File: src/rtl/tdm_pkg.sv
// Shared types and constants for the TDM 1:4 demultiplexer and its slot counter.
package tdm_pkg;

  typedef enum logic {
    HUNT   = 1'b0,
    LOCKED = 1'b1
  } state_e;

  localparam int NUM_SLOTS = 4;
  localparam int SLOT_W    = 2;
  localparam int ERR_CNT_W = 8;
  localparam int MISS_W    = 4;

  typedef logic [SLOT_W-1:0] slot_t;

  // Slot index after a beat; the 2-bit width makes slot 3 wrap to 0.
  function automatic slot_t next_slot(input slot_t cur);
    return cur + slot_t'(1);
  endfunction

endpackage

File: src/rtl/tdm_slot_ctr.sv
// Slot counter (advance, load-to-1, clear) and consecutive missing-sync counter
// (increment with saturation, clear) for the TDM demultiplexer.
module tdm_slot_ctr
  import tdm_pkg::*;
#(
  parameter int MISS_MAX = 2
) (
  input  logic  clk,
  input  logic  rst_n,
  input  logic  slot_adv,
  input  logic  slot_load1,
  input  logic  slot_clr,
  input  logic  miss_inc,
  input  logic  miss_clr,
  output slot_t slot,
  output logic  miss_limit
);

  logic [MISS_W-1:0] miss_q;

  always_ff @(posedge clk or negedge rst_n) begin
    if (!rst_n) begin
      slot <= '0;
    end else if (slot_clr) begin
      slot <= '0;
    end else if (slot_load1) begin
      slot <= slot_t'(1);
    end else if (slot_adv) begin
      slot <= next_slot(slot);
    end
  end

  always_ff @(posedge clk or negedge rst_n) begin
    if (!rst_n) begin
      miss_q <= '0;
    end else if (miss_clr) begin
      miss_q <= '0;
    end else if (miss_inc && (miss_q != '1)) begin
      miss_q <= miss_q + MISS_W'(1);
    end
  end

  // High when one more missing sync would reach the drop-lock threshold.
  assign miss_limit = ((int'(miss_q) + 1) >= MISS_MAX);

endmodule

File: src/rtl/tdm_demux1to4.sv
// TDM 1:4 demultiplexer: rebuilds four channels from a slot-ordered beat stream
// with frame-sync lock tracking. Optional error counter under TDM_DEMUX_ERR_CNT_EN.
module tdm_demux1to4
  import tdm_pkg::*;
#(
  parameter int WIDTH    = 1,
  parameter int MISS_MAX = 2
) (
  input  logic             clk,
  input  logic             rst_n,
  input  logic [WIDTH-1:0] din,
  input  logic             din_valid,
  input  logic             frame_sync,
  output logic             s1,
  output logic             s0,
  output logic [WIDTH-1:0] q0,
  output logic [WIDTH-1:0] q1,
  output logic [WIDTH-1:0] q2,
  output logic [WIDTH-1:0] q3,
  output logic             frame_valid,
  output logic             locked,
  output logic             sync_err
`ifdef TDM_DEMUX_ERR_CNT_EN
  ,
  output logic [ERR_CNT_W-1:0] err_cnt
`endif
);

  // Handshake: din_valid qualifies din and frame_sync together; there is no
  // backpressure, so every valid beat is consumed in the cycle it appears.

  state_e           state_q, state_d;
  slot_t            slot;
  logic             miss_limit;
  logic             slot_adv, slot_load1, slot_clr;
  logic             miss_inc, miss_clr;
  logic             cap_slot0, cap_shadow, commit, err_pulse, drop_lock;
  logic [WIDTH-1:0] shadow0, shadow1, shadow2;

  tdm_slot_ctr #(
    .MISS_MAX(MISS_MAX)
  ) u_slot_ctr (
    .clk       (clk),
    .rst_n     (rst_n),
    .slot_adv  (slot_adv),
    .slot_load1(slot_load1),
    .slot_clr  (slot_clr),
    .miss_inc  (miss_inc),
    .miss_clr  (miss_clr),
    .slot      (slot),
    .miss_limit(miss_limit)
  );

  always_ff @(posedge clk or negedge rst_n) begin
    if (!rst_n) begin
      state_q <= HUNT;
    end else begin
      state_q <= state_d;
    end
  end

  always_comb begin
    state_d    = state_q;
    slot_adv   = 1'b0;
    slot_load1 = 1'b0;
    slot_clr   = 1'b0;
    miss_inc   = 1'b0;
    miss_clr   = 1'b0;
    cap_slot0  = 1'b0;
    cap_shadow = 1'b0;
    commit     = 1'b0;
    err_pulse  = 1'b0;
    drop_lock  = 1'b0;
    if (din_valid) begin
      unique case (state_q)
        HUNT: begin
          if (frame_sync) begin
            state_d    = LOCKED;
            cap_slot0  = 1'b1;
            slot_load1 = 1'b1;
            miss_clr   = 1'b1;
          end
        end
        LOCKED: begin
          if (slot == '0) begin
            if (frame_sync) begin
              cap_slot0  = 1'b1;
              slot_load1 = 1'b1;
              miss_clr   = 1'b1;
            end else if (miss_limit) begin
              state_d   = HUNT;
              slot_clr  = 1'b1;
              miss_clr  = 1'b1;
              drop_lock = 1'b1;
            end else begin
              cap_slot0  = 1'b1;
              slot_load1 = 1'b1;
              miss_inc   = 1'b1;
            end
          end else if (frame_sync) begin
            // Misaligned sync: abandon the partial frame and restart at slot 0.
            err_pulse  = 1'b1;
            cap_slot0  = 1'b1;
            slot_load1 = 1'b1;
            miss_clr   = 1'b1;
          end else if (slot == slot_t'(NUM_SLOTS - 1)) begin
            commit   = 1'b1;
            slot_adv = 1'b1;
          end else begin
            cap_shadow = 1'b1;
            slot_adv   = 1'b1;
          end
        end
        default: state_d = HUNT;
      endcase
    end
  end

  always_ff @(posedge clk or negedge rst_n) begin
    if (!rst_n) begin
      shadow0 <= '0;
      shadow1 <= '0;
      shadow2 <= '0;
    end else begin
      if (cap_slot0) begin
        shadow0 <= din;
      end
      if (cap_shadow) begin
        case (slot)
          slot_t'(1): shadow1 <= din;
          slot_t'(2): shadow2 <= din;
          default:    ;
        endcase
      end
    end
  end

  // All four channels update in the same edge so q never mixes two frames.
  always_ff @(posedge clk or negedge rst_n) begin
    if (!rst_n) begin
      q0          <= '0;
      q1          <= '0;
      q2          <= '0;
      q3          <= '0;
      frame_valid <= 1'b0;
      sync_err    <= 1'b0;
    end else begin
      frame_valid <= commit;
      sync_err    <= err_pulse;
      if (commit) begin
        q0 <= shadow0;
        q1 <= shadow1;
        q2 <= shadow2;
        q3 <= din;
      end
    end
  end

`ifdef TDM_DEMUX_ERR_CNT_EN
  always_ff @(posedge clk or negedge rst_n) begin
    if (!rst_n) begin
      err_cnt <= '0;
    end else if ((err_pulse || drop_lock) && (err_cnt != '1)) begin
      err_cnt <= err_cnt + ERR_CNT_W'(1);
    end
  end
`endif

  assign locked = (state_q == LOCKED);
  assign s1     = slot[1];
  assign s0     = slot[0];

endmodule

File: config.mk
export PLATFORM = asap7
export DESIGN_NAME = tdm_demux1to4
export DESIGN_NICKNAME = d
export VERILOG_FILES = /design/src/rtl/tdm_pkg.sv /design/src/rtl/tdm_slot_ctr.sv /design/src/rtl/tdm_demux1to4.sv
export SDC_FILE = /design/constraint.sdc
export NUM_CORES = 1
export LEC_CHECK = 0
export ABC_AREA = 1
export BUFFER_PORTS_ARGS = -buffer_cell BUFx3_ASAP7_75t_R
export CAP_MARGIN = 5
export CORE_MARGIN = 2
export CORE_UTILIZATION = 45
export CORNER = BC
export CTS_CLUSTER_SIZE = 16
export DETAILED_ROUTE_END_ITERATION = 6
export GPL_TIMING_DRIVEN = 0
export HOLD_SLACK_MARGIN = 8.0
export PLACE_DENSITY_LB_ADDON = 0.1
export REMOVE_ABC_BUFFERS = 1
export SLEW_MARGIN = 15
export SYNTH_ARGS = -nofsm -noshare
export SYNTH_HDL_FRONTEND = slang
export SYNTH_SLANG_ARGS = --single-unit
File: constraint.sdc
# times in ps, capacitances in fF
create_clock -name clk -period 370 [get_ports clk]
set_input_delay 55.5 -clock clk [delete_from_list [all_inputs] [get_ports clk]]
set_output_delay 55.5 -clock clk [all_outputs]
set_load 1 [all_outputs]
==> impl_metrics.env, run 1 <==
export IMPL_synth_avg_cell_area_um2=0.1527
export IMPL_power_leakage_nw=6.254
export IMPL_grt_first_pass_wirelength_um=294
export IMPL_finalCriticalPeriod_ps=189.1
export IMPL_detailroute_wirelength_m3_um=82
export IMPL_clock_root_buffer="BUFx2_ASAP7_75t_R"
export IMPL_fmax_mhz=5287
export IMPL_actual_transition_at_the_worst_max_transition_pin_ps=56.01
export IMPL_routed_via_count=679
export IMPL_drt_antenna_violating_nets=0
export IMPL_clock_sinks=16
export IMPL_postCtsHoldBufs=0
export IMPL_gp_routability_congestion=0.4915
export IMPL_grt_overflow=0
export IMPL_required_ps=315
export IMPL_initial_utilization_pct=47.55
export IMPL_critical_path_reg2reg_startpoint="u_slot_ctr.slot[1]"
export IMPL_floorplan_rows=18
export IMPL_timing_critical_path_to_type="primary output"
export IMPL_dieWidth_um=9.078
export IMPL_cp_cell_instances="INVx1 -> BUFx3"
export IMPL_portbufs=13
export IMPL_grt_max_degree=17
export IMPL_worstHoldPathType="input port to asynchronous set/reset pin"
export IMPL_synthAdderAreaFrac_pct=0
export IMPL_crit_buf_inv=2
export IMPL_ctsHtreeMaxLevel=1
export IMPL_synth_seq_area_share_pct=52.26
export IMPL_first_iteration_detailed_routing_drc_count=7
export IMPL_global_route_usage_sum_pct=2.827
export IMPL_synthToLayoutAreaGrowth_pct=25.12
export IMPL_synth_compound_gate_area_share_pct=14.45
export IMPL_n_diodes=0
export IMPL_drt_pre_antenna_iters=3
export IMPL_route_m4_wl_um=9
export IMPL_synth_area_leader="DFFASRHQNx1_ASAP7_75t_R"
export IMPL_cp_start_kind="flip-flop"
export IMPL_mappedNetlistArea_um2=11.61
export IMPL_post_route_cell_area_um2=14.52
export IMPL_cts_tree="built"
export IMPL_synth_area_leaders="DFFASRHQNx1_ASAP7_75t_R 52%, NAND2x1_ASAP7_75t_R 9.0%, OAI21x1_ASAP7_75t_R 8.0%, NOR2x1_ASAP7_75t_R 5.3%, NAND2x2_ASAP7_75t_R 5.0%"
export IMPL_synth_top_cell_area_share_pct=52.26
export IMPL_vias_in_the_first_global_route=708
export IMPL_post_cts_setup_buffers=0
export IMPL_cts_root_to_sink_buffers=2
export IMPL_critPathArrivalTime_ps=134
export IMPL_crit_path_start="u_slot_ctr.slot[0]"
export IMPL_period_share_pct=51.12
export IMPL_vdd_ir_drop_worst_mv=5.552
export IMPL_post_drt_wl_per_cell_um=1.197
export IMPL_cts_inserted_buffers=3
export IMPL_floorplan_die_area_um2=82.41
export IMPL_place_area_um2=14.30
export IMPL_fillCellCount=141
export IMPL_synth_xor_area_share_pct=0
export IMPL_dp_hpwl_um=141.3
export IMPL_critPathKind="flip-flop to primary output"
export IMPL_ys_types=17
export IMPL_postSynthCellCount=76
export IMPL_post_drt_via_cell_ratio=4.782
export IMPL_cpPeakStageDelay_ps=57
export IMPL_rsz0062_at_grt="false"
export IMPL_power_density_mw_per_mm2=17300
export IMPL_result_of_the_run="finished, final reports clean"
export IMPL_die_height_um=9.078
export IMPL_post_synth_and_or_nand_nor_area_fraction_pct=25.50
export IMPL_maxCapViolCount=0
export IMPL_critPathSlowestCell="DFFASRHQNx1_ASAP7_75t_R"
export IMPL_core_area_um2=24.41
export IMPL_most_used_cells_in_the_layout_excluding_fill_and_tap_cells="16 x DFFASRHQNx1_ASAP7_75t_R, 16 x TIEHIx1_ASAP7_75t_R, 13 x INVx1_ASAP7_75t_R, 13 x BUFx3_ASAP7_75t_R, 12 x NAND2x1_ASAP7_75t_R"
export IMPL_cts_reportedPaths_clkPinSlew_ps=19
export IMPL_slew_limit_headroom_pct=82.50
export IMPL_regArea_um2=6.065
export IMPL_io_pins=14
export IMPL_worst_path_dominant_cell_family="flip-flops"
export IMPL_setup_tns_ps=0
export IMPL_final_setup_skew_ps=1.938
export IMPL_worst_path_max_fanout=4
export IMPL_wirelength_um=170
export IMPL_slew_violations=0
export IMPL_wirelength_m2_um=65
export IMPL_multi_input_comb_area_um2=4.636
export IMPL_fraction_of_layout_cells_with_a_size_suffix_above_1_pct=24.53
export IMPL_worst_skew_pair_late_latency_ps=31
export IMPL_final_hold_violation_count=0
export IMPL_synth_yosys_warnings=1
export IMPL_nets=113
export IMPL_synth_seq_cells=16
export IMPL_drc=0
export IMPL_setup_violations_final=0
export IMPL_post_cts_resize_count=0
export IMPL_synth_comb_area_leader="simple AND/OR/NAND/NOR gates"
export IMPL_pwr_total_mw=0.2513
final cells by class:
class / count / share of cell area [%]
tap: 36 / 7.229
clock buffer: 3 / 1.506
tie: 16 / 4.819
inverter: 15 / 4.920
timing repair buffer: 13 / 7.831
sequential: 16 / 41.77
multi-input combinational: 43 / 31.93
cell families (layout without fill, tap and decap cells):
| group | after synthesis | count (layout) |
|---|---|---|
| other cells | 1 | 16 |
| buf+inv | 16 | 31 |
| flops | 16 | 16 |
| compound gates | 15 | 15 |
| simple gates | 28 | 28 |
state kept, by name (all words and copies together), names as in the netlist:
name,flops
sync_err,1
shadow2,1
u_slot_ctr.miss_q,4
shadow0,1
frame_valid,1
u_slot_ctr.slot,2
shadow1,1
q2,1
q0,1
locked,1
q3,1
q1,1
routing by layer:
layer | track usage, % | share of wire [%]
M7 | 0 | 0
M6 | 0 | 0
M5 | 1.653 | 7.6
M4 | 1.121 | 5.3
M3 | 5.663 | 48
M2 | 5.391 | 38
report_power, final:
part | leakage [nW] | internal (mW) | switching (mW)
sequential | 1.80 | 0.0876 | 0.0207
combinational | 4.33 | 0.0500 | 0.0634
clock | 0.130 | 0.0111 | 0.0185
total | 6.25 | 0.149 | 0.103
path summary, 6_finish.rpt:
check	endpoint	slack, ps	depth (start not counted)
max	s0	181	2
min	sync_err	21	1
max reg2reg	u_slot_ctr.slot[1]	206	5
min reg2reg	q0	37	1
max in group asynchronous	u_slot_ctr.miss_q[2]	337	1
min in group clk	sync_err	37	2
stage by stage:
| stage | setup slack [ps] | cells | hold WS [ps] | util (%) |
|---|---|---|---|---|
| after floorplan | 218.3 | 90 | 36.92 | - |
| after detailed placement | 205.3 | 139 | 38.80 | 58.60 |
| after CTS | 179.8 | 142 | 21.32 | 59.50 |
| after global placement | 207.1 | 139 | 38.18 | 58.60 |
| after global routing | 175.7 | 142 | 20.03 | 59.50 |
| final | 180.9 | 142 | 21.26 | 59.50 |
synth_stat cells:
master and number:
NOR3x1_ASAP7_75t_R 2, AND3x1_ASAP7_75t_R 1, OAI21x1_ASAP7_75t_R 8, NAND3x1_ASAP7_75t_R 1, NAND2x1_ASAP7_75t_R 12, DFFASRHQNx1_ASAP7_75t_R 16
INVx2_ASAP7_75t_R 1, INVx4_ASAP7_75t_R 1, TIEHIx1_ASAP7_75t_R 1, NAND2x2_ASAP7_75t_R 4, NOR2x1_ASAP7_75t_R 7, AOI21x1_ASAP7_75t_R 3
NOR2x2_ASAP7_75t_R 1, AO21x1_ASAP7_75t_R 1, OA21x2_ASAP7_75t_R 3, INVx1_ASAP7_75t_R 13, BUFx6f_ASAP7_75t_R 1
worst reg2reg max path, stage delays in order (launching register included):
cell and delay, ps:
DFFASRHQNx1_ASAP7_75t_R 65, NAND2x2_ASAP7_75t_R 25, OAI21x1_ASAP7_75t_R 25, NAND2x2_ASAP7_75t_R 20, NAND2x1_ASAP7_75t_R 10, NOR2x1_ASAP7_75t_R 9
(Power assumes the default switching activity.)
==> inputs of run 2 (changes only) <==
Clock period 370 ps to 150 ps, I/O delays scaled along.
==> impl_metrics.env, run 2 (synthesis gave the netlist of run 1 again) <==
export IMPL_period_share_pct=100.9
export IMPL_setup_slack_ps=-1.282
export IMPL_rsz0062_at_grt="true"
export IMPL_finalCriticalPeriod_ps=151.3
export IMPL_switching_share_pct=40.24
export IMPL_setup_reg_to_reg_worst_slack_ps=-1
export IMPL_pwr_share_clk_pct=10.8
export IMPL_critPathKind="flip-flop to flip-flop"
export IMPL_worst_skew_pair_late_latency_ps=31
export IMPL_failing_checks="negative setup slack"
export IMPL_fmax_mhz=6610
export IMPL_slew_limit_headroom_pct=83.40
export IMPL_crit_buf_inv=1
export IMPL_flip_flop_count_of_the_largest_register_all_copies_and_words_added=4
export IMPL_pwr_total_mw=0.6829
export IMPL_worst_path_dominant_cell_family="simple AND/OR/NAND/NOR gates"
export IMPL_cts_reportedPaths_clkPinSlew_ps=19
export IMPL_critPathSlowestCell="DFFASRHQNx1_ASAP7_75t_R"
export IMPL_drt_antenna_violating_nets=0
export IMPL_clock_sinks=16
export IMPL_largest_register="u_slot_ctr.miss_q"
export IMPL_first_iteration_detailed_routing_drc_count=0
export IMPL_portbufs=13
export IMPL_gp_routability_congestion=0.4915
export IMPL_required_ps=169
export IMPL_rr_worst_depth=6
export IMPL_cts_root_to_sink_buffers=2
export IMPL_setup_violations_final=1
export IMPL_slew_violations=0
export IMPL_final_setup_skew_ps=1.952
export IMPL_grt_overflow=0
export IMPL_comb_power_share_pct=51.1
export IMPL_post_drt_wl_per_cell_um=1.233
export IMPL_routed_via_count=832
export IMPL_drt_pre_antenna_iters=1
export IMPL_clock_root_buffer="BUFx2_ASAP7_75t_R"
export IMPL_dieWidth_um=9.078
export IMPL_floorplan_rows=18
export IMPL_synthToLayoutAreaGrowth_pct=38.56
export IMPL_post_drt_via_cell_ratio=5.233
export IMPL_nets=130
export IMPL_cp_cell_instances="INVx4 -> NAND2x2 -> NOR2x2 -> NAND2x1 -> NAND2x1 -> OA21x2"
export IMPL_most_used_cells_in_the_layout_excluding_fill_and_tap_cells="23 x BUFx3_ASAP7_75t_R, 16 x DFFASRHQNx1_ASAP7_75t_R, 16 x TIEHIx1_ASAP7_75t_R"
export IMPL_floorplan_die_area_um2=82.41
export IMPL_worstHoldPathType="input port to asynchronous set/reset pin"
export IMPL_final_hold_violation_count=0
export IMPL_cp_start_kind="flip-flop"
export IMPL_mostFrequentLayoutCell="BUFx3_ASAP7_75t_R"
export IMPL_global_route_usage_sum_pct=3.110
export IMPL_ctsHtreeMaxLevel=1
export IMPL_crit_reg2reg_capture="shadow2"
export IMPL_wirelength_um=196
export IMPL_power_leakage_nw=7.802
export IMPL_timing_critical_path_to_type="flip-flop"
export IMPL_power_switching_mw=0.2748
export IMPL_cts_tree="built"
export IMPL_internal_power_mw=0.4081
export IMPL_grt_first_pass_wirelength_um=323
export IMPL_initial_utilization_pct=47.55
export IMPL_n_diodes=0
export IMPL_grt_max_degree=17
export IMPL_io_pins=14
export IMPL_drc=0
export IMPL_dp_hpwl_um=141.3
export IMPL_power_density_mw_per_mm2=42460
export IMPL_core_area_um2=24.41
export IMPL_final_hold_worst_slack_ps=14.52
export IMPL_utilization_pct=65.89
export IMPL_actual_transition_at_the_worst_max_transition_pin_ps=53.13
export IMPL_critical_path_reg2reg_startpoint="locked"
export IMPL_largest_regs="u_slot_ctr.miss_q x4, u_slot_ctr.slot x2"
export IMPL_critPathArrivalTime_ps=170
export IMPL_path_common_cell="NAND2x1_ASAP7_75t_R"
export IMPL_fraction_of_layout_cells_with_a_size_suffix_above_1_pct=36.59
export IMPL_cpPeakStageDelay_ps=53
export IMPL_power_sequential_fraction_pct=38.0
export IMPL_die_height_um=9.078
export IMPL_worst_path_max_fanout=5
export IMPL_vdd_ir_drop_worst_mv=13.38
export IMPL_result_of_the_run="finished, violations left"
export IMPL_cts_inserted_buffers=3
export IMPL_maxCapViolCount=0
export IMPL_setup_tns_ps=-1.282
export IMPL_vias_in_the_first_global_route=751
run 2: cell count changes in the layout (fill, tap and decap cells not counted):
cell	change
BUFx3_ASAP7_75t_R	+10
NAND2x2_ASAP7_75t_R	+1
INVx2_ASAP7_75t_R	+2
BUFx6f_ASAP7_75t_R	+1
BUFx2_ASAP7_75t_R	+5
INVx1_ASAP7_75t_R	-2
run 2: metal layers:
layer | global-route usage, % | wire length (µm) | vias to the layer above
M2 | 5.621 | 66 | 456
M4 | 1.223 | 16 | 15
M7 | 0 | 0 | -
M1 | - | - | 310
M5 | 1.601 | 12 | 0
M6 | 0 | 0 | 0
M3 | 6.664 | 101 | 51
run 2: power by group through the flow:
| stage | sequential, mW | combinational [mW] | clock (mW) |
|---|---|---|---|
| after floorplan | 0.267 | 0.208 | 0 |
| after global placement | 0.271 | 0.281 | 0 |
| after detailed placement | 0.272 | 0.283 | 0 |
| after CTS | 0.258 | 0.332 | 0.0755 |
| after global routing | 0.263 | 0.366 | 0.0807 |
| final | 0.260 | 0.349 | 0.0739 |
run 2: what timing repair did:
item                                    in CTS  in global routing
endpoints found under the setup margin       9                 10
hold endpoints to repair                    22                  0
gates cloned                                 1                  0
hold buffers                                 5                  0
pin swaps                                    2                  8
gates resized for setup                      1                  2
setup buffers                                6                  5
run 2: cell type report:
cell class	instances	area (µm²)
Fill cell	129	8.325
Sequential cell	16	6.065
Multi-Input combinational cell	44	4.782
Timing Repair Buffer	29	2.522
Tap cell	36	1.050
Inverter	15	0.7436
Tie cell	16	0.6998
Clock buffer	3	0.2187
run 2: tightest hold or removal path, stage by stage:
cell and delay, ps:
BUFx2_ASAP7_75t_R 10, BUFx3_ASAP7_75t_R 11, BUFx2_ASAP7_75t_R 26
run 2: stage by stage:
stage	cells	instance area (µm²)	worst slack, ps
detailed placement	139	14.30	-11.86
CTS	154	15.62	-1.242
floorplan	90	12.12	-1.669
finish	159	16.08	-1.282
global placement	139	14.30	-10.78
global route	159	16.08	-4.684
run 2: worst max-delay path by stage:
| stage | depth (start not counted) | startpoint | endpoint |
|---|---|---|---|
| floorplan | 5 | u_slot_ctr.slot[1] | u_slot_ctr.slot[1] |
| global placement | 5 | u_slot_ctr.slot[1] | u_slot_ctr.slot[1] |
| detailed placement | 5 | u_slot_ctr.slot[1] | u_slot_ctr.slot[1] |
| CTS | 2 | u_slot_ctr.slot[0] | s0 |
| global route | 6 | locked | shadow2 |
| finish | 6 | locked | shadow2 |
==> inputs of run 3 (changes only) <==
Settings changed: CAP_MARGIN 5 to 20, TNS_END_PERCENT from default to 10.
==> impl_metrics.env, run 3 (synthesis gave the netlist of run 1 again) <==
export IMPL_post_route_cell_area_um2=15.54
export IMPL_fillCellCount=135
export IMPL_fraction_of_layout_cells_with_a_size_suffix_above_1_pct=32.48
export IMPL_die_height_um=9.078
export IMPL_required_ps=169
export IMPL_cpPeakStageDelay_ps=53
export IMPL_worst_path_max_fanout=5
export IMPL_grt_overflow=0
export IMPL_flip_flop_count_of_the_largest_register_all_copies_and_words_added=4
export IMPL_maxCapViolCount=0
export IMPL_gp_routability_congestion=0.4915
export IMPL_cts_inserted_buffers=3
export IMPL_cts_tree="built"
export IMPL_clock_sinks=16
export IMPL_timing_critical_path_to_type="flip-flop"
export IMPL_vdd_ir_drop_worst_mv=13.35
export IMPL_worstHoldPathType="input port to flip-flop"
export IMPL_power_density_mw_per_mm2=42500
export IMPL_first_iteration_detailed_routing_drc_count=16
export IMPL_largest_regs="u_slot_ctr.miss_q x4, u_slot_ctr.slot x2"
export IMPL_io_pins=14
export IMPL_vias_in_the_first_global_route=759
export IMPL_ctsHtreeMaxLevel=1
export IMPL_setup_tns_ps=-3.433
export IMPL_initial_utilization_pct=47.55
export IMPL_actual_transition_at_the_worst_max_transition_pin_ps=52.64
export IMPL_slew_violations=0
export IMPL_wirelength_um=191
export IMPL_worst_path_dominant_cell_family="simple AND/OR/NAND/NOR gates"
export IMPL_cp_cell_instances="INVx4 -> NAND2x2 -> NOR2x2 -> NAND2x1 -> NAND2x1 -> OA21x2"
export IMPL_floorplan_rows=18
export IMPL_slew_limit_headroom_pct=83.55
export IMPL_synthToLayoutAreaGrowth_pct=33.92
export IMPL_period_share_pct=101.4
export IMPL_finalCriticalPeriod_ps=152.1
export IMPL_portbufs=13
export IMPL_dp_hpwl_um=141.3
export IMPL_cts_root_to_sink_buffers=2
export IMPL_path_common_cell="NAND2x1_ASAP7_75t_R"
export IMPL_largest_register="u_slot_ctr.miss_q"
export IMPL_cp_start_kind="flip-flop"
export IMPL_global_route_usage_sum_pct=3.110
export IMPL_failing_checks="negative setup slack"
export IMPL_dp_cells=139
export IMPL_timing_critical_path_depth=6
export IMPL_drc=0
export IMPL_drt_antenna_violating_nets=0
export IMPL_place_area_um2=14.30
export IMPL_critPathSlowestCell="DFFASRHQNx1_ASAP7_75t_R"
export IMPL_nets=124
export IMPL_routed_via_count=743
export IMPL_worst_skew_pair_late_latency_ps=31
export IMPL_drt_pre_antenna_iters=2
export IMPL_grt_max_degree=17
export IMPL_mostFrequentLayoutCell="BUFx3_ASAP7_75t_R"
export IMPL_core_area_um2=24.41
export IMPL_dieWidth_um=9.078
export IMPL_clock_root_buffer="BUFx2_ASAP7_75t_R"
export IMPL_n_diodes=0
export IMPL_final_hold_violation_count=0
export IMPL_critPathKind="flip-flop to flip-flop"
export IMPL_finish_cell_count_without_fillers=153
export IMPL_cts_reportedPaths_clkPinSlew_ps=19
export IMPL_result_of_the_run="finished, violations left"
export IMPL_rsz0062_at_grt="true"
export IMPL_final_setup_skew_ps=2.034
export IMPL_crit_buf_inv=1
export IMPL_setup_slack_ps=-2.074
export IMPL_most_used_cells_in_the_layout_excluding_fill_and_tap_cells="17 x BUFx3_ASAP7_75t_R, 16 x DFFASRHQNx1_ASAP7_75t_R, 16 x TIEHIx1_ASAP7_75t_R"
export IMPL_grt_first_pass_wirelength_um=323
export IMPL_setup_violations_final=3
export IMPL_post_drt_via_cell_ratio=4.856
export IMPL_post_drt_wl_per_cell_um=1.248
export IMPL_critPathArrivalTime_ps=171
export IMPL_floorplan_die_area_um2=82.41
export IMPL_final_hold_worst_slack_ps=14.33
export IMPL_power_leakage_nw=7.280
export IMPL_fmax_mhz=6576
export IMPL_rr_worst_depth=6
export IMPL_hold_path_depth=3
[run 3: cell types whose count changed in the layout (fill, tap and decap cells not counted), sizes merged]
cell and delta:
BUF -6
[run 3: power by group]
group,leakage (nW),internal [mW],switching [mW]
Clock,0.130,0.0273,0.0469
Sequential,1.80,0.216,0.0429
Combinational,5.35,0.147,0.180
Total,7.28,0.391,0.270
[run 3: per-layer routing]
| metal | track usage, % | wire length, µm |
|---|---|---|
| M2 | 5.531 | 65 |
| M3 | 6.741 | 98 |
| M4 | 1.223 | 14 |
| M5 | 1.601 | 12 |
| M6 | 0 | 0 |
| M7 | 0 | 0 |
[run 3: worst paths after layout]
| path | endpoint | startpoint | slack [ps] |
|---|---|---|---|
| min reg2reg | q0 | shadow0 | 37 |
| min | sync_err | frame_sync | 14 |
| max | shadow2 | locked | -2 |
| max in group asynchronous | q2 | rst_n | 122 |
| min in group asynchronous | sync_err | rst_n | 15 |
| max reg2reg | shadow2 | locked | -2 |
[run 3: what timing repair did]
item / in CTS / in global routing
hold buffers: 5 / 0
setup endpoints to repair: 9 / 10
cloned: 1 / 0
pin swaps: 2 / 3
resized for setup: 1 / 1
setup buffers: 5 / 0
hold endpoints to repair: 22 / 0
[run 3: worst reg2reg max path: stages (launching register included)]
cell	delay, ps
DFFASRHQNx1_ASAP7_75t_R	53
INVx4_ASAP7_75t_R	10
NAND2x2_ASAP7_75t_R	11
NOR2x2_ASAP7_75t_R	20
NAND2x1_ASAP7_75t_R	18
NAND2x1_ASAP7_75t_R	11
OA21x2_ASAP7_75t_R	17
[run 3: per-stage QoR]
stage / power (mW) / utilization [%] / worst slack, ps
2_1_floorplan: 0.4754 / - / -1.669
3_3_place_gp: 0.5514 / 58.60 / -10.78
3_5_place_dp: 0.5553 / 58.60 / -11.86
4_1_cts: 0.6640 / 63.62 / -1.265
5_1_grt: 0.6862 / 63.68 / -4.985
6_report: 0.6606 / 63.68 / -2.074
[run 3: cell type report]
class / instances / area [µm²] / share of cell area [%]
Clock buffer: 3 / 0.2187 / 1.407
Inverter: 15 / 0.7290 / 4.690
Multi-Input combinational cell: 44 / 4.782 / 30.77
Sequential cell: 16 / 6.065 / 39.02
Tap cell: 36 / 1.050 / 6.754
Tie cell: 16 / 0.6998 / 4.503
Timing Repair Buffer: 23 / 1.997 / 12.85
